==> config.mk <==
export PLATFORM = ihp-sg13g2
export DESIGN_NAME = seq_alu
export DESIGN_NICKNAME = d
export VERILOG_FILES = /design/src/rtl/alu_pkg.sv /design/src/rtl/alu_core.sv /design/src/rtl/seq_alu.sv
export SDC_FILE = /design/constraint.sdc
export NUM_CORES = 1
export LEC_CHECK = 0
export BUFFER_PORTS_ARGS = -buffer_cell sg13g2_buf_4
export CORE_UTILIZATION = 42
export CTS_CLUSTER_SIZE = 5
export DETAILED_ROUTE_END_ITERATION = 10
export MAX_ROUTING_LAYER = Metal4
export SLEW_MARGIN = 30
export SYNTH_ARGS = -nofsm -noshare
export SYNTH_HDL_FRONTEND = slang
export SYNTH_SLANG_ARGS = --single-unit
==> constraint.sdc <==
create_clock -name clk -period 1.66 [get_ports clk]
set_clock_uncertainty 0.2 [all_clocks]
set_input_delay 0.083 -clock clk [delete_from_list [all_inputs] [get_ports clk]]
set_output_delay 0.083 -clock clk [all_outputs]
set_load 0.02 [all_outputs]
==> src/rtl/alu_pkg.sv <==
`default_nettype none
// ============================================================================
//  Module      : alu_pkg
//  Description : Shared types and constants for the sequential ALU.
//                Holds the opcode enum, the FSM state enum and the default
//                data-path / command widths.
//  Revision    : 1.0 - initial release
// ============================================================================
package alu_pkg;

    localparam int c_def_w     = 8;
    localparam int c_def_cmd_w = 4;

    typedef enum logic [c_def_cmd_w-1:0] {
        OP_NOP  = 4'd0,
        OP_XOR  = 4'd1,
        OP_NZ   = 4'd2,
        OP_ADD  = 4'd3,
        OP_LSH  = 4'd4,
        OP_RSH  = 4'd5,
        OP_PASB = 4'd6,
        OP_PASA = 4'd7,
        OP_PARI = 4'd8
    } op_t;

    typedef enum logic [1:0] {
        ST_IDLE  = 2'd0,
        ST_SHIFT = 2'd1,
        ST_DONE  = 2'd2
    } state_t;

endpackage
`default_nettype wire

==> src/rtl/alu_core.sv <==
`default_nettype none
// ============================================================================
//  Module      : alu_core
//  Description : Combinational single-cycle ALU operations plus result flags.
//                Shift opcodes are not handled here (result 0); the owning
//                sequencer runs them bit-serially.
//  Ports       : i_cmd, i_a, i_b, i_ci   - operation and operands
//                o_res, o_co              - single-cycle result and carry
//                i_flag_src               - value whose flags are wanted
//                o_pari, o_zero           - parity / zero of i_flag_src
//  Revision    : 1.0 - initial release
// ============================================================================
module alu_core
    import alu_pkg::*;
#(
    parameter int W     = c_def_w,
    parameter int CMD_W = c_def_cmd_w
) (
    input  logic [CMD_W-1:0] i_cmd,
    input  logic [W-1:0]     i_a,
    input  logic [W-1:0]     i_b,
    input  logic             i_ci,
    input  logic [W-1:0]     i_flag_src,
    output logic [W-1:0]     o_res,
    output logic             o_co,
    output logic             o_pari,
    output logic             o_zero
);

    logic [W:0] w_sum;

    always_comb begin
        w_sum = {1'b0, i_a} + {1'b0, i_b} + {{W{1'b0}}, i_ci};
        o_res = '0;
        o_co  = 1'b0;
        case (i_cmd)
            CMD_W'(OP_XOR):  o_res = i_a ^ i_b;
            CMD_W'(OP_NZ):   o_res = {{(W-1){1'b0}}, |i_a};
            CMD_W'(OP_ADD): begin
                o_res = w_sum[W-1:0];
                o_co  = w_sum[W];
            end
            CMD_W'(OP_PASB): o_res = i_b;
            CMD_W'(OP_PASA): o_res = i_a;
            CMD_W'(OP_PARI): o_res = {{(W-1){1'b0}}, ^i_b};
            default: ;
        endcase
    end

    assign o_pari = ^i_flag_src;
    assign o_zero = (i_flag_src == '0);

endmodule
`default_nettype wire

==> src/rtl/seq_alu.sv <==
`default_nettype none
// ============================================================================
//  Module      : seq_alu
//  Description : Sequential ALU with valid/ready handshakes. Single-cycle ops
//                come from alu_core; shifts run one bit per cycle in the
//                result register itself.
//  Ports       : clk, reset (sync, active high)
//                alu_cmd, inA, inB, sc_i, in_valid / in_ready  - request
//                rslt, sc_o, pari, zero, out_valid / out_ready - response
//  Revision    : 1.0 - initial release
// ============================================================================
module seq_alu
    import alu_pkg::*;
#(
    parameter int W     = c_def_w,
    parameter int CMD_W = c_def_cmd_w
) (
    input  logic             clk,
    input  logic             reset,
    input  logic [CMD_W-1:0] alu_cmd,
    input  logic [W-1:0]     inA,
    input  logic [W-1:0]     inB,
    input  logic             sc_i,
    input  logic             in_valid,
    output logic             in_ready,
    output logic             out_valid,
    input  logic             out_ready,
    output logic [W-1:0]     rslt,
    output logic             sc_o,
    output logic             pari,
    output logic             zero
);

    localparam int              c_cnt_w = $clog2(W + 1);
    localparam logic [W-1:0]    c_w_val = W[W-1:0];
    localparam logic [c_cnt_w-1:0] c_cnt_max = W[c_cnt_w-1:0];

    state_t               r_state;
    state_t               w_state_nxt;
    logic [c_cnt_w-1:0]   r_cnt;
    logic                 r_left;
    logic [W-1:0]         r_rslt;
    logic                 r_sc;
    logic                 r_pari;
    logic                 r_zero;

    logic                 w_is_lsh;
    logic                 w_is_shift;
    logic [c_cnt_w-1:0]   w_cnt_init;
    logic [W-1:0]         w_shifted;
    logic                 w_shift_out;
    logic [W-1:0]         w_next_rslt;
    logic [W-1:0]         w_core_res;
    logic                 w_core_co;
    logic                 w_pari;
    logic                 w_zero;

    assign w_is_lsh   = (alu_cmd == CMD_W'(OP_LSH));
    assign w_is_shift = w_is_lsh || (alu_cmd == CMD_W'(OP_RSH));
    // Shift distances of W or more saturate: the register is all zero by then.
    assign w_cnt_init = (inA >= c_w_val) ? c_cnt_max : inA[c_cnt_w-1:0];

    assign w_shifted   = r_left ? {r_rslt[W-2:0], 1'b0} : {1'b0, r_rslt[W-1:1]};
    assign w_shift_out = r_left ? r_rslt[W-1] : r_rslt[0];

    // Value about to be written into r_rslt; its flags are registered with it
    // so pari/zero always describe the registered result.
    always_comb begin
        w_next_rslt = r_rslt;
        case (r_state)
            ST_IDLE:  w_next_rslt = w_is_shift ? inB : w_core_res;
            ST_SHIFT: w_next_rslt = w_shifted;
            default:  ;
        endcase
    end

    alu_core #(
        .W     (W),
        .CMD_W (CMD_W)
    ) u_core (
        .i_cmd      (alu_cmd),
        .i_a        (inA),
        .i_b        (inB),
        .i_ci       (sc_i),
        .i_flag_src (w_next_rslt),
        .o_res      (w_core_res),
        .o_co       (w_core_co),
        .o_pari     (w_pari),
        .o_zero     (w_zero)
    );

    // State register
    always_ff @(posedge clk) begin
        if (reset) r_state <= ST_IDLE;
        else       r_state <= w_state_nxt;
    end

    // Next-state logic
    always_comb begin
        w_state_nxt = r_state;
        case (r_state)
            ST_IDLE: begin
                if (in_valid) begin
                    if (w_is_shift && (w_cnt_init != '0)) w_state_nxt = ST_SHIFT;
                    else                                  w_state_nxt = ST_DONE;
                end
            end
            ST_SHIFT: if (r_cnt == c_cnt_w'(1)) w_state_nxt = ST_DONE;
            ST_DONE:  if (out_ready) w_state_nxt = ST_IDLE;
            default:  w_state_nxt = ST_IDLE;
        endcase
    end

    // Handshake outputs; gated by reset so nothing is signalled while it is held.
    always_comb begin
        in_ready  = 1'b0;
        out_valid = 1'b0;
        if (!reset) begin
            in_ready  = (r_state == ST_IDLE);
            out_valid = (r_state == ST_DONE);
        end
    end

    // Datapath
    always_ff @(posedge clk) begin
        if (reset) begin
            r_cnt  <= '0;
            r_left <= 1'b0;
            r_rslt <= '0;
            r_sc   <= 1'b0;
            r_pari <= 1'b0;
            r_zero <= 1'b0;
        end else begin
            case (r_state)
                ST_IDLE: begin
                    if (in_valid) begin
                        r_left <= w_is_lsh;
                        r_cnt  <= w_cnt_init;
                        r_rslt <= w_next_rslt;
                        r_sc   <= w_is_shift ? 1'b0 : w_core_co;
                        r_pari <= w_pari;
                        r_zero <= w_zero;
                    end
                end
                ST_SHIFT: begin
                    r_rslt <= w_next_rslt;
                    r_sc   <= w_shift_out;
                    r_cnt  <= r_cnt - c_cnt_w'(1);
                    r_pari <= w_pari;
                    r_zero <= w_zero;
                end
                default: ;
            endcase
        end
    end

    assign rslt = r_rslt;
    assign sc_o = r_sc;
    assign pari = r_pari;
    assign zero = r_zero;

endmodule
`default_nettype wire

==> ihp-sg13g2_excerpts/config.mk <==
# From ihp-sg13g2/config.mk (excerpt)
# A value set with ?= is a default, which the design's own settings replace.
export DONT_USE_CELLS += \
sg13g2_lgcp_1 \
sg13g2_sighold \
sg13g2_slgcp_1 \
sg13g2_dfrbp_2
export CORE_MARGIN ?= 17.5
export PLACE_DENSITY ?= 0.65
export MIN_ROUTING_LAYER    ?= Metal2
export MAX_ROUTING_LAYER    ?= Metal5
==> ihp-sg13g2_excerpts/tech.lef <==
# From ihp-sg13g2/lef/sg13g2_tech.lef (excerpt)
LAYER Metal1
  TYPE ROUTING ;
  DIRECTION HORIZONTAL ;
  PITCH 0.42 ;
  WIDTH 0.16 ;
END Metal1
LAYER Metal2
  TYPE ROUTING ;
  DIRECTION VERTICAL ;
  PITCH 0.48 ;
  WIDTH 0.20 ;
END Metal2
LAYER Metal3
  TYPE ROUTING ;
  DIRECTION HORIZONTAL ;
  PITCH 0.42 ;
  WIDTH 0.20 ;
END Metal3
LAYER Metal4
  TYPE ROUTING ;
  DIRECTION VERTICAL ;
  PITCH 0.48 ;
  WIDTH 0.20 ;
END Metal4
LAYER Metal5
  TYPE ROUTING ;
  DIRECTION HORIZONTAL ;
  PITCH 0.42 ;
  WIDTH 0.20 ;
END Metal5
# From ihp-sg13g2/lef/sg13g2_stdcell.lef (excerpt)
SITE CoreSite
  CLASS CORE ;
  SIZE 0.48 BY 3.78 ;
END CoreSite
==> ihp-sg13g2_excerpts/setRC.tcl <==
# From ihp-sg13g2/setRC.tcl (excerpt)
# kohm/um and pF/um, for estimates until the routed wires are extracted.
set_layer_rc -layer Metal2 -resistance 2.53519E-03 -capacitance 1.69121E-04
set_layer_rc -layer Metal3 -resistance 1.54329E-03 -capacitance 1.82832E-04
set_layer_rc -layer Metal4 -resistance 6.31424E-04 -capacitance 1.66454E-04
set_layer_rc -layer Metal5 -resistance 6.84051E-04 -capacitance 8.57431E-05
set_wire_rc -signal -resistance 2.07259E-03 -capacitance 1.73072E-04
set_wire_rc -clock -resistance 2.48603E-03 -capacitance 1.44812E-04
==> ihp-sg13g2_excerpts/cells.lib <==
/* Parts of the Liberty data used for synthesis and timing (excerpt, values as in the source). It
   holds, for a selection of cell families, the type with the most instances after synthesis of the
   first run. Some cells of the worst setup path after synthesis of the first run are included.
   Delay tables are given for some arcs of that path. Of an arc's conditions, only those that set
   its delay on the path are kept. Further tables are examples, with their first few index points
   only. Other cells, attributes and tables are omitted. */
/* ihp-sg13g2/lib/sg13g2_stdcell_typ_1p20V_25C.lib */
library (sg13g2_stdcell_typ_1p20V_25C) {
  delay_model : table_lookup;
  capacitive_load_unit (1,pf);
  leakage_power_unit : "1pW";
  time_unit : "1ns";
  voltage_unit : "1V";
  nom_temperature : 25;
  nom_voltage : 1.2;
  operating_conditions (sg13g2_stdcell_typ_1p20V_25C) {
    process : 1;
    temperature : 25;
    voltage : 1.2;
  }
  power_lut_template (POWER_7x7ds1) {
    variable_1 : input_transition_time;
    variable_2 : total_output_net_capacitance;
  }
  lu_table_template (TIMING_DELAY_7x7ds1) {
    variable_1 : input_net_transition;
    variable_2 : total_output_net_capacitance;
  }
  cell (sg13g2_a21oi_1) {
    area : 9.072;
    cell_leakage_power : 114.477;
    pin (Y) {
      direction : "output";
      function : "!((A1*A2)+B1)";
      internal_power () {
        related_pin : "B1";
        rise_power (POWER_7x7ds1) {
          index_1 ("0.0186, 0.0966");
          index_2 ("0.001, 0.0234");
          values ( \
            "0.00220478, 0.00264468", \
            "0.00214634, 0.00240001" \
          );
        }
      }
    }
    pin (A1) {
      direction : "input";
      capacitance : 0.00301392;
    }
    pin (A2) {
      direction : "input";
      capacitance : 0.00304949;
    }
    pin (B1) {
      direction : "input";
      capacitance : 0.00287829;
    }
  }
  cell (sg13g2_a221oi_1) {
    area : 14.5152;
    pin (Y) {
      direction : "output";
      function : "!((A1*A2)+(B1*B2)+C1)";
      timing () {
        related_pin : "B2";
        timing_sense : negative_unate;
        timing_type : combinational;
        when : "(A1 * !A2 * B1 * !C1)";
        cell_rise (TIMING_DELAY_7x7ds1) {
          index_1 ("0.0186, 0.0966, 0.174, 0.3294, 0.6408, 1.263, 2.5074");
          index_2 ("0.001, 0.0234, 0.039, 0.0648, 0.108, 0.18, 0.3");
          values ( \
            "0.107336, 0.3069, 0.444153, 0.670791, 1.05023, 1.68157, 2.73412", \
            "0.136267, 0.33759, 0.475176, 0.70241, 1.08132, 1.71433, 2.76564", \
            "0.157489, 0.364341, 0.502094, 0.729024, 1.10886, 1.74051, 2.79396", \
            "0.190059, 0.415989, 0.55627, 0.784059, 1.16386, 1.79589, 2.8489", \
            "0.23475, 0.5061, 0.657984, 0.894278, 1.27707, 1.90975, 2.9628", \
            "0.292029, 0.639331, 0.81966, 1.08393, 1.48967, 2.13348, 3.18669", \
            "0.375875, 0.83052, 1.06028, 1.38107, 1.84952, 2.54799, 3.6347" \
          );
        }
      }
    }
    pin (A1) {
      direction : "input";
      capacitance : 0.00296655;
    }
    pin (A2) {
      direction : "input";
      capacitance : 0.00300247;
    }
    pin (B1) {
      direction : "input";
      capacitance : 0.00292453;
    }
    pin (B2) {
      direction : "input";
      capacitance : 0.00302059;
    }
    pin (C1) {
      direction : "input";
      capacitance : 0.0028559;
    }
  }
  cell (sg13g2_mux2_1) {
    area : 18.144;
    pin (X) {
      direction : "output";
      function : "(!S*A0)+(S*A1)";
      timing () {
        related_pin : "S";
        timing_sense : negative_unate;
        timing_type : combinational;
        when : "(A0 * !A1)";
        cell_fall (TIMING_DELAY_7x7ds1) {
          index_1 ("0.0186, 0.0966, 0.174, 0.3294, 0.6408, 1.263, 2.5074");
          index_2 ("0.001, 0.0234, 0.039, 0.0648, 0.108, 0.18, 0.3");
          values ( \
            "0.138607, 0.204684, 0.240811, 0.299048, 0.395457, 0.555442, 0.821987", \
            "0.171992, 0.237997, 0.274246, 0.332492, 0.428918, 0.58914, 0.855724", \
            "0.193266, 0.259153, 0.295551, 0.353757, 0.450214, 0.610351, 0.876965", \
            "0.223782, 0.289763, 0.326061, 0.384371, 0.480781, 0.640974, 0.90745", \
            "0.268417, 0.334422, 0.370815, 0.429111, 0.525507, 0.685743, 0.952196", \
            "0.330238, 0.396961, 0.433315, 0.491585, 0.588106, 0.748273, 1.01484", \
            "0.412935, 0.481315, 0.517845, 0.576458, 0.672935, 0.833431, 1.0999" \
          );
        }
      }
    }
    pin (A0) {
      direction : "input";
      capacitance : 0.00278055;
    }
    pin (A1) {
      direction : "input";
      capacitance : 0.00288461;
    }
    pin (S) {
      direction : "input";
      capacitance : 0.00505031;
    }
  }
  cell (sg13g2_nand2_1) {
    area : 7.2576;
    cell_leakage_power : 81.2456;
    pin (Y) {
      direction : "output";
      function : "!(A*B)";
    }
    pin (A) {
      direction : "input";
      capacitance : 0.00288593;
    }
    pin (B) {
      direction : "input";
      capacitance : 0.00297812;
    }
  }
  cell (sg13g2_nor2_1) {
    area : 7.2576;
    cell_leakage_power : 82.9235;
    pin (Y) {
      direction : "output";
      function : "!(A+B)";
      internal_power () {
        related_pin : "B";
        rise_power (POWER_7x7ds1) {
          index_1 ("0.0186, 0.0966");
          index_2 ("0.001, 0.0234, 0.039");
          values ( \
            "0.00214703, 0.00254861, 0.00255102", \
            "0.00206685, 0.00230515, 0.00233929" \
          );
        }
      }
    }
    pin (A) {
      direction : "input";
      capacitance : 0.00304068;
    }
    pin (B) {
      direction : "input";
      capacitance : 0.00291906;
    }
  }
  cell (sg13g2_o21ai_1) {
    area : 9.072;
    cell_leakage_power : 126.64;
    pin (Y) {
      direction : "output";
      function : "!((A1+A2)*B1)";
    }
    pin (A1) {
      direction : "input";
      capacitance : 0.00337155;
    }
    pin (A2) {
      direction : "input";
      capacitance : 0.0033406;
    }
    pin (B1) {
      direction : "input";
      capacitance : 0.00320963;
    }
  }
  cell (sg13g2_or3_1) {
    area : 12.7008;
    pin (X) {
      direction : "output";
      function : "(A+B+C)";
      timing () {
        related_pin : "A";
        timing_sense : positive_unate;
        timing_type : combinational;
        cell_rise (TIMING_DELAY_7x7ds1) {
          index_1 ("0.0186, 0.0966, 0.174, 0.3294, 0.6408, 1.263, 2.5074");
          index_2 ("0.001, 0.0234, 0.039, 0.0648, 0.108, 0.18, 0.3");
          values ( \
            "0.0645564, 0.132197, 0.175907, 0.247575, 0.367481, 0.566365, 0.897842", \
            "0.105442, 0.173477, 0.217147, 0.288899, 0.408647, 0.608101, 0.939378", \
            "0.133239, 0.202366, 0.245998, 0.317735, 0.437532, 0.636829, 0.968314", \
            "0.174046, 0.245745, 0.289029, 0.360503, 0.480099, 0.67908, 1.01067", \
            "0.231771, 0.310101, 0.353214, 0.424589, 0.543907, 0.742666, 1.07424", \
            "0.308918, 0.400592, 0.444142, 0.51498, 0.633435, 0.831727, 1.16281", \
            "0.411124, 0.523262, 0.569597, 0.641246, 0.760746, 0.959053, 1.28954" \
          );
        }
      }
    }
    pin (A) {
      direction : "input";
      capacitance : 0.00259423;
    }
    pin (B) {
      direction : "input";
      capacitance : 0.00252763;
    }
    pin (C) {
      direction : "input";
      capacitance : 0.00240308;
    }
  }
}
# ---- Cells and area after synthesis of the first run, for the excerpt's cell types
# cell_type n total_area_um2
set synth_cell_usage {}
lappend synth_cell_usage {nor2_1 42 304.8}
lappend synth_cell_usage {a21oi_1 27 244.9}
lappend synth_cell_usage {nand2_1 27 196.0}
lappend synth_cell_usage {o21ai_1 22 199.6}
lappend synth_cell_usage {mux2_1 10 181.4}
lappend synth_cell_usage {a221oi_1 10 145.2}
lappend synth_cell_usage {or3_1 4 50.8}
lappend synth_cell_usage {{other types (26)} 175 2547.0}
lappend synth_cell_usage {{all cells} 317 3869.7}

# ---- Slew, load and delay along the worst setup path after synthesis of the first run
# OpenSTA, ideal clock, no wires.
dict set report synth_path_start {
  kind {input to register}
  port_arrival_ns 0.0830
}
# cell_type arc edges input_slew_ns fanout output_load_pF cell_delay_ns t_out_ns
set synth_arcs {}
lappend synth_arcs {buf_2 A->X rise->rise 0.0000 7 0.0234 0.0814 0.1644}
lappend synth_arcs {nand2_1 B->Y rise->fall 0.0581 2 0.0087 0.0819 0.2463}
lappend synth_arcs {o21ai_1 A2->Y fall->rise 0.0642 1 0.0051 0.1052 0.3515}
lappend synth_arcs {mux2_1 S->X rise->fall 0.0923 1 0.0030 0.1759 0.5274}
lappend synth_arcs {a221oi_1 B2->Y fall->rise 0.0358 4 0.0111 0.2038 0.7312}
lappend synth_arcs {and3_1 A->X rise->rise 0.2063 2 0.0061 0.1695 0.9007}
lappend synth_arcs {or3_1 A->X rise->rise 0.0487 2 0.0054 0.0938 0.9945}
lappend synth_arcs {and4_1 A->X rise->rise 0.0373 2 0.0060 0.1396 1.1341}
lappend synth_arcs {or3_1 B->X rise->rise 0.0510 2 0.0060 0.0930 1.2271}
lappend synth_arcs {a21o_1 A2->X rise->rise 0.0400 1 0.0031 0.1005 1.3276}
lappend synth_arcs {nand3_1 B->Y rise->fall 0.0304 1 0.0030 0.0695 1.3971}
lappend synth_arcs {a21oi_1 A2->Y fall->rise 0.0584 1 0.0014 0.0718 1.4688}
dict set report synth_path_end {
  t_arrival_ns 1.4688
  t_required_ns 1.3336
  path_slack_ns -0.1353
}

==> results.sh, run 1 <==
export IMPL_ys_ff_latch=18
export IMPL_ys_seq_area_frac=0.228
export IMPL_status="finished, violations left"
export IMPL_yosysUniqueCellTypes=33
export IMPL_hold_depth=3
export IMPL_n_antenna_cell=0
export IMPL_endpoint_kind="register"
export IMPL_relSlewSlack=0.889
export IMPL_gp_congestion=0.579
export IMPL_netlist_area_mm2=0.00387
export IMPL_grt_use_total=0.113
export IMPL_ant_nets=0
export IMPL_drive_above_1_share=0.160
export IMPL_vias=2739
export IMPL_hold_ws_ps=18.2
export IMPL_setup_viol=1
export IMPL_dieArea_mm2=0.0172
export IMPL_path_clk_slew_ps=40
export IMPL_die_y_um=131
export IMPL_wl_per_cell_um=20.4
export IMPL_drv_slew=0
export IMPL_portBuffers=37
export IMPL_place_hpwl_um=7970
export IMPL_die_width_um=131
export IMPL_grt_overflow_total=0
export IMPL_grt_start_max_net_pins=9
export IMPL_cts_tree="built"
export IMPL_wl_metal4_um=459
export IMPL_synth_ff_type="dfrbpq_1"
export IMPL_taps=0
export IMPL_synth_cells=317
export IMPL_wl_metal2_um=5460
export IMPL_clock_fmax_ghz=0.556
export IMPL_num_fill_cells=519
export IMPL_start_util=0.429
export IMPL_yosysWarningCount=1
export IMPL_min_period_ps=1800
export IMPL_synth_area_per_cell_um2=12.2
export IMPL_antenna_found_initial=0
export IMPL_via_per_inst=5.61
export IMPL_nNetsFinal=513
export IMPL_start_kind="register"
export IMPL_arrival_ps=1650
export IMPL_reg2reg_depth=10
export IMPL_grt_pass1_vias=2797
export IMPL_pre_cts_ws_ps=-290
export IMPL_path_class="reg2reg"
export IMPL_reg2reg_slack_ps=-140
export IMPL_htreeDepth=2
export IMPL_multi_input_area_mm2=0.00279
export IMPL_tightest_slew_ps=278
export IMPL_drc=0
export IMPL_coreArea_mm2=0.00903
export IMPL_clk_latency_ps=190
export IMPL_worstHoldPathType="in2reg"
export IMPL_grt_pass1_wl_um=16300
export IMPL_cp_required_ps=1520
export IMPL_finalHoldViolCount=0
export IMPL_cts_root_buffer="buf_4"
export IMPL_min_period_over_period=1.08
export IMPL_regArea_um2=885
export IMPL_cts_made_buffers=5
export IMPL_worst_slack_ps=-137
export IMPL_wl_um=9960
export IMPL_clock_sinks=18
export IMPL_cts_buffer_depth=2
export IMPL_boundaryPins=38
export IMPL_drv_cap=0
export IMPL_area_growth_pct=46.5
export IMPL_violations="setup timing"
export IMPL_rsz0062_at_grt="yes"
export IMPL_wl_metal3_um=4030
export IMPL_power_density_mw_per_mm2=252
export IMPL_r2r_start="r_state[1]"
export IMPL_peakVddDrop_uv=4870
export IMPL_drv_fanout=0
export IMPL_drt_pass1_iter_count=4
export IMPL_hold_end="pari"
export IMPL_power_leakage_nw=240
export IMPL_r2r_end="pari"
export IMPL_hp_start="reset"
export IMPL_drtIter0Drc=160
export IMPL_rows=25
export IMPL_cp_max_fo=4
-- critical path, cell delays in order, from the launching register on --
cell and delay [ps]:
dfrbpq_2 200, or2_1 120, a21oi_1 60, a221oi_1 280, a221oi_1 120, or3_1 180, and4_1 100, o21ai_1 120
a21o_1 130, nand3_1 80, a21oi_1 70
-- Yosys cell counts, types with 10 or more instances --
| cell type | n | share of area |
|---|---|---|
| nor2_1 | 42 | 0.079 |
| a21o_1 | 10 | 0.033 |
| xnor2_1 | 13 | 0.049 |
| a21oi_1 | 27 | 0.063 |
| mux2_1 | 10 | 0.047 |
| buf_1 | 13 | 0.024 |
| nand2b_1 | 11 | 0.026 |
| a221oi_1 | 10 | 0.038 |
| dfrbpq_1 | 18 | 0.23 |
| o21ai_1 | 22 | 0.052 |
| nor3_1 | 15 | 0.035 |
| a22oi_1 | 11 | 0.031 |
| inv_1 | 10 | 0.014 |
| nand2_1 | 27 | 0.051 |
| nand3_1 | 13 | 0.030 |
-- stage by stage --
step	util	power [W]	cell area, um^2	TNS (ps)	instances
after global placement	0.567	0.00114	5120	-506	454
after detailed placement	0.567	0.00115	5120	-752	454
after floorplan	-	0.000947	4000	-98.8	334
after global routing	0.628	0.00151	5670	-447	488
after CTS	0.604	0.00139	5450	-63.6	482
final	0.628	0.00143	5670	-137	488
-- worst max-delay path by stage --
stage          startpoint   end  cells past startpoint
6_report       r_state[1]  pari                     10
5_1_grt        r_state[1]  pari                     10
4_1_cts        r_state[1]  pari                     10
3_5_place_dp       inA[0]  pari                     13
3_3_place_gp       inA[0]  pari                     13
2_1_floorplan      inB[1]  pari                     12
-- sequential cells by signal, indices dropped and copies added, names as in the netlist --
name / cells
r_cnt: 4
zero: 1
rslt: 8
r_left: 1
pari: 1
sc_o: 1
r_state: 2
-- timing repair --
item                                   in CTS  in global routing
hold buffers                                4                  0
setup endpoints to repair                   1                  7
pin swaps                                  12                 26
setup buffers                              17                 11
endpoints found under the hold margin       8                  0
gates resized for setup                     8                 24
-- where the power goes --
| group | internal (W) | switching [W] |
|---|---|---|
| sequential | 0.000631 | 0.0000188 |
| clock | 0.000114 | 0.000103 |
| combinational | 0.000280 | 0.000282 |
| total | 0.00102 | 0.000405 |
-- metal layers --
layer,vias up,GRT usage,share of wire
Metal3,83,0.123,0.41
Metal4,0,0.00606,0.046
Metal1,1464,-,-
Metal2,1192,0.206,0.55
Metal5,-,-,0
-- logic make-up (layout without fill, tap and decap cells) --
| logic type | Yosys count | in the layout | share of synthesized area |
|---|---|---|---|
| and+or+nand+nor | 157 | 157 | 0.368 |
| buffers and inverters | 32 | 186 | 0.0685 |
| xor gates and xnor gates | 19 | 19 | 0.0713 |
| AOI/OAI and AO/OA | 80 | 80 | 0.216 |
| other | 1 | 18 | 0.00188 |
| DFF | 18 | 18 | 0.228 |
| muxes | 10 | 10 | 0.0469 |
-- cells in the final DEF (no fill, tap or decap), drive strengths merged --
cell,n
nand2,28
nand3,13
nor4,8
or2,5
nor2b,6
mux2,10
and4,3
nor3,15
tiehi,18
dlygate4sd3,4
xor2,6
a22oi,11
a221oi,10
or3,4
buf,170
a21o,10
a21oi,27
nand3b,3
nor2,43
and2,5
nand2b,11
nand4,6
and3,4
xnor2,13
o21ai,22
dfrbpq,18
or4,3
inv,12
-- layout make-up --
cell class                 instances  share of cell area
multi-input combinational        266               0.492
timing repair buffer             169               0.304
sequential                        18               0.156
tie                               18              0.0230
clock buffer                       5              0.0128
inverter                          10             0.00960
clock inverter                     2             0.00192
Power figures use the tool's default switching activity.
==> inputs of run 2 (changes only) <==
--- a/config.mk
+++ b/config.mk
@@ -7,10 +7,13 @@
 export LEC_CHECK = 0
 export BUFFER_PORTS_ARGS = -buffer_cell sg13g2_buf_4
 export CORE_UTILIZATION = 42
+export CTS_CLUSTER_DIAMETER = 80
 export CTS_CLUSTER_SIZE = 5
 export DETAILED_ROUTE_END_ITERATION = 10
 export MAX_ROUTING_LAYER = Metal4
+export PLACE_DENSITY_LB_ADDON = 0.08
 export SLEW_MARGIN = 30
 export SYNTH_ARGS = -nofsm -noshare
 export SYNTH_HDL_FRONTEND = slang
 export SYNTH_SLANG_ARGS = --single-unit
+export TNS_END_PERCENT = 5
==> results.sh, run 2 (synthesis gave the netlist of run 1 again) <==
export IMPL_nNetsFinal=499
export IMPL_taps=0
export IMPL_clock_sinks=18
export IMPL_cts_root_buffer="buf_4"
export IMPL_power_density_mw_per_mm2=257
export IMPL_seqPwrFrac=0.469
export IMPL_start_kind="input pin"
export IMPL_power_frac_comb=0.375
export IMPL_grt_use_total=0.108
export IMPL_power_switching_w=0.000392
export IMPL_crit_path_cell_trace="buf_4 -> nor4_2 -> nand3b_1 -> a221oi_1 -> and2_1 -> a221oi_1 -> or3_1 -> and4_1 -> o21ai_1 -> a21o_1 -> nand3_1 -> a21oi_1"
export IMPL_antenna_found_initial=0
export IMPL_clk_latency_ps=180
export IMPL_internal_power_w=0.000995
export IMPL_cts_tree="built"
export IMPL_layout_common_cells="99 x buf_1, 43 x buf_4, 42 x nor2_1"
export IMPL_drt_pass1_iter_count=4
export IMPL_drv_slew=0
export IMPL_grt_start_max_net_pins=9
export IMPL_drv_cap=0
export IMPL_endpoint_kind="register"
export IMPL_rsz0062_at_grt="yes"
export IMPL_start_util=0.429
export IMPL_arrival_ps=1590
export IMPL_violations="setup timing"
export IMPL_peakVddDrop_uv=2760
export IMPL_hold_ws_ps=6.21
export IMPL_tightest_slew_ps=278
export IMPL_setup_viol=2
export IMPL_largest_register_ffs=8
export IMPL_cp_buffers_inverters=1
export IMPL_cp_required_ps=1520
export IMPL_drtIter0Drc=152
export IMPL_area_growth_pct=39.3
export IMPL_cts_buffer_depth=2
export IMPL_cts_made_buffers=5
export IMPL_ant_nets=0
export IMPL_path_clk_slew_ps=40
export IMPL_path_class="in2reg"
export IMPL_cp_top_family="simple AND/OR/NAND/NOR gates"
export IMPL_status="finished, violations left"
export IMPL_dieArea_mm2=0.0172
export IMPL_via_per_inst=5.65
export IMPL_rows=25
export IMPL_wl_um=9500
export IMPL_grt_pass1_vias=2688
export IMPL_min_period_ps=1730
export IMPL_grt_overflow_total=0
export IMPL_htreeDepth=2
export IMPL_utilization=0.597
export IMPL_min_period_over_period=1.04
export IMPL_wl_per_cell_um=20.0
export IMPL_worstHoldPathType="in2reg"
export IMPL_relSlewSlack=0.889
export IMPL_num_fill_cells=554
export IMPL_worst_slack_ps=-66.6
export IMPL_swShare=0.283
export IMPL_boundaryPins=38
export IMPL_gp_congestion=0.600
export IMPL_die_width_um=131
export IMPL_place_hpwl_um=8030
export IMPL_critical_path_max_stage_delay_ps=230
export IMPL_grt_pass1_wl_um=15800
export IMPL_n_antenna_cell=0
export IMPL_drc=0
export IMPL_worst_path_most_repeated_cell="a221oi_1"
export IMPL_final_common_cell="buf_1"
export IMPL_critPathSlowestCell="a221oi_1"
export IMPL_clock_fmax_ghz=0.579
export IMPL_portBuffers=37
export IMPL_power_leakage_nw=248
export IMPL_drv_fanout=0
export IMPL_vias=2678
export IMPL_clock_power_share=0.157
export IMPL_die_y_um=131
export IMPL_finalHoldViolCount=0
export IMPL_drive_above_1_share=0.150
export IMPL_coreArea_mm2=0.00903
export IMPL_cp_max_fo=2
-- run 2: cell count changes in the layout (fill, tap and decap cells not counted), moves of 2 or more --
cell     previous run  this run
nor2_2              4         1
nor2_1             39        42
buf_8               8         1
buf_16              2         0
a21oi_1            23        26
buf_2              12        14
a21oi_2             4         1
buf_1             111        99
buf_4              37        43
-- run 2: per-layer routing --
layer   part of all wire  track usage  wire length, um  up-vias
Metal2              0.55        0.200             5220     1202
Metal4             0.019            0              177        0
Metal1                 -            -                -     1442
Metal3              0.43        0.119             4100       34
Metal5                 0            -                0        -
-- run 2: final timing paths --
kind	startpoint	end	slack, ps	cells past startpoint
max reg2reg	r_state[0]	pari	-60	10
min reg2reg	pari	pari	110	2
max	inA[5]	pari	-70	12
min	reset	r_cnt[0]	6	3
-- run 2: repair_timing --
item	4_1_cts	5_1_grt
hold endpoints to repair	7	0
gates cloned	0	0
setup buffers	2	4
hold buffers	3	0
pin swaps	10	18
gates resized for setup	2	7
endpoints found under the setup margin	2	4
-- run 2: per-stage QoR --
| stage | worst slack, ps | power (W) | setup TNS (ps) | instances | area (um^2) |
|---|---|---|---|---|---|
| floorplan | -98.8 | 0.000947 | -98.8 | 334 | 4000 |
| finish | -66.6 | 0.00139 | -79.3 | 474 | 5390 |
| global route | -168 | 0.00147 | -457 | 474 | 5390 |
| detailed placement | -289 | 0.00116 | -799 | 458 | 5160 |
| CTS | -49.8 | 0.00139 | -49.8 | 470 | 5320 |
| global placement | -220 | 0.00115 | -615 | 458 | 5160 |
-- run 2: power by group through the flow --
stage	clock network (W)	registers, W	logic, W
finish	0.000217	0.000650	0.000520
CTS	0.000226	0.000649	0.000511
global route	0.000242	0.000653	0.000577
detailed placement	0	0.000656	0.000500
global placement	0	0.000656	0.000493
floorplan	0	0.000665	0.000281
-- run 2: area by class of cell --
cell class | count | area [um^2] | area share
multi-input cells | 266 | 2770 | 0.513
repair buffers | 155 | 1470 | 0.273
flip-flops and latches | 18 | 885 | 0.164
tie cells | 18 | 131 | 0.0242
clock buffers | 5 | 72.6 | 0.0135
inverters | 10 | 54.4 | 0.0101
clock inverters | 2 | 10.9 | 0.00202
-- run 2: tightest hold or removal path, delay by kind of cell --
kind                   cells  cell delay (ps)
buffers and inverters      2              210
AND/OR/NAND/NOR            1               60
==> inputs of run 3 (changes only) <==
--- a/config.mk
+++ b/config.mk
@@ -6,7 +6,7 @@
 export NUM_CORES = 1
 export LEC_CHECK = 0
 export BUFFER_PORTS_ARGS = -buffer_cell sg13g2_buf_4
-export CORE_UTILIZATION = 42
+export CORE_UTILIZATION = 30
 export CTS_CLUSTER_DIAMETER = 80
 export CTS_CLUSTER_SIZE = 5
 export DETAILED_ROUTE_END_ITERATION = 10
==> results.sh, run 3 (synthesis gave the netlist of run 1 again) <==
export IMPL_status="finished, violations left"
export IMPL_violations="setup timing"
export IMPL_critPathSlowestCell="or3_1"
export IMPL_grt_pass1_vias=2818
export IMPL_boundaryPins=38
export IMPL_drtIter0Drc=150
export IMPL_clock_fmax_ghz=0.579
export IMPL_power_density_mw_per_mm2=258
export IMPL_final_setup_tns_ps=-88.1
export IMPL_antenna_found_initial=0
export IMPL_arrival_ps=1590
export IMPL_worst_slack_ps=-67.7
export IMPL_n_antenna_cell=0
export IMPL_layout_common_cells="100 x buf_1, 42 x nor2_1, 40 x buf_4"
export IMPL_cp_max_fo=3
export IMPL_wl_per_cell_um=21.8
export IMPL_grt_overflow_total=0
export IMPL_critical_path_max_stage_delay_ps=190
export IMPL_cts_tree="built"
export IMPL_drv_slew=0
export IMPL_start_util=0.312
export IMPL_portBuffers=37
export IMPL_reg2reg_depth=11
export IMPL_drc=0
export IMPL_rsz0062_at_grt="yes"
export IMPL_gp_congestion=0.584
export IMPL_drive_above_1_share=0.152
export IMPL_area_growth_pct=42.1
export IMPL_wl_metal2_um=5700
export IMPL_grt_use_total=0.0931
export IMPL_setup_viol=3
export IMPL_wl_um=10400
export IMPL_finalHoldViolCount=0
export IMPL_cp_required_ps=1520
export IMPL_die_width_um=149
export IMPL_cts_root_buffer="buf_4"
export IMPL_place_hpwl_um=8790
export IMPL_cts_made_buffers=5
export IMPL_regArea_um2=887
export IMPL_via_per_inst=5.59
export IMPL_relSlewSlack=0.888
export IMPL_hold_ws_ps=58.1
export IMPL_dieArea_mm2=0.0221
export IMPL_num_fill_cells=837
export IMPL_power_leakage_nw=451
export IMPL_die_y_um=149
export IMPL_worstHoldPathType="in2reg"
export IMPL_grt_pass1_wl_um=17200
export IMPL_reg2reg_slack_ps=-60
export IMPL_path_class="in2reg"
export IMPL_path_clk_slew_ps=40
export IMPL_clock_sinks=18
export IMPL_placed_cell_area_mm2=0.00516
export IMPL_clk_latency_ps=190
export IMPL_peakVddDrop_uv=4370
export IMPL_vias=2677
export IMPL_hold_depth=4
export IMPL_largest_register_ffs=8
export IMPL_ant_nets=0
export IMPL_final_common_cell="buf_1"
export IMPL_coreArea_mm2=0.0124
export IMPL_endpoint_kind="register"
export IMPL_grt_start_max_net_pins=9
export IMPL_drv_fanout=0
export IMPL_taps=0
export IMPL_drt_pass1_iter_count=4
export IMPL_utilization=0.443
export IMPL_crit_path_cell_trace="buf_4 -> a21oi_1 -> or3_1 -> a21oi_2 -> mux2_1 -> a221oi_1 -> buf_1 -> a21o_1 -> and4_1 -> or3_1 -> a21o_1 -> nand3_1 -> a21oi_1"
export IMPL_min_period_over_period=1.04
export IMPL_tightest_slew_ps=280
export IMPL_finalInstanceArea_mm2=0.00550
export IMPL_wl_metal3_um=4630
export IMPL_start_kind="input pin"
export IMPL_htreeDepth=2
export IMPL_drv_cap=0
export IMPL_multi_input_area_mm2=0.00274
export IMPL_min_period_ps=1730
export IMPL_nNetsFinal=504
export IMPL_rows=29
export IMPL_cts_buffer_depth=2
export IMPL_wl_metal4_um=107
==> run 3: changes by cell type in the layout (fill, tap and decap cells not counted) <==
cell / previous run / this run
buf_1: 99 / 100
buf_16: 0 / 1
buf_2: 14 / 15
buf_4: 43 / 40
buf_8: 1 / 6
dfrbpq_1: 16 / 15
dfrbpq_2: 2 / 3
nand2b_1: 10 / 11
nand2b_2: 1 / 0
nor4_1: 4 / 6
nor4_2: 4 / 2
==> run 3: power by group <==
group          total (W)  switching (W)  internal [W]
logic           0.000552       0.000281      0.000271
registers       0.000650      0.0000191      0.000631
clock network   0.000219       0.000105      0.000114
==> run 3: layout make-up <==
cell class              count  share of cell area
inverters                  10             0.00989
repair buffers            160               0.292
flip-flops and latches     18               0.161
clock buffers               5              0.0132
tie cells                  18              0.0237
clock inverters             2             0.00198
multi-input cells         266               0.498
==> run 3: routing by layer <==
layer / share of wire / up-vias / global-route usage
Metal5: 0 / - / -
Metal4: 0.010 / 0 / 0
Metal1: - / 1451 / -
Metal3: 0.44 / 23 / 0.109
Metal2: 0.55 / 1203 / 0.166
==> run 3: path summary, 6_finish.rpt <==
path	start	end
min	inA[2]	r_cnt[2]
min reg2reg	sc_o	sc_o
max	inB[0]	pari
max reg2reg	r_state[1]	pari
==> run 3: repair_timing <==
| item | CTS | global route |
|---|---|---|
| pin swaps | 16 | 11 |
| endpoints found under the hold margin | 7 | 0 |
| endpoints found under the setup margin | 2 | 4 |
| setup buffers | 10 | 3 |
| resized for setup | 12 | 4 |
| hold buffers | 3 | 0 |
==> run 3: critical path: cells and delay by family <==
| kind | cells | cell delay, ps |
|---|---|---|
| AOI/OAI and AO/OA | 6 | 590 |
| muxes | 1 | 180 |
| and+or+nand+nor | 4 | 540 |
| buffers and inverters | 2 | 190 |
==> run 3: metrics by stage <==
| step | power, W | worst slack [ps] | instances |
|---|---|---|---|
| 3_3_place_gp | 0.00117 | -262 | 456 |
| 3_5_place_dp | 0.00117 | -278 | 456 |
| 4_1_cts | 0.00142 | -28.4 | 476 |
| 6_report | 0.00142 | -67.7 | 479 |
| 2_1_floorplan | 0.000947 | -98.8 | 334 |
| 5_1_grt | 0.00152 | -183 | 479 |
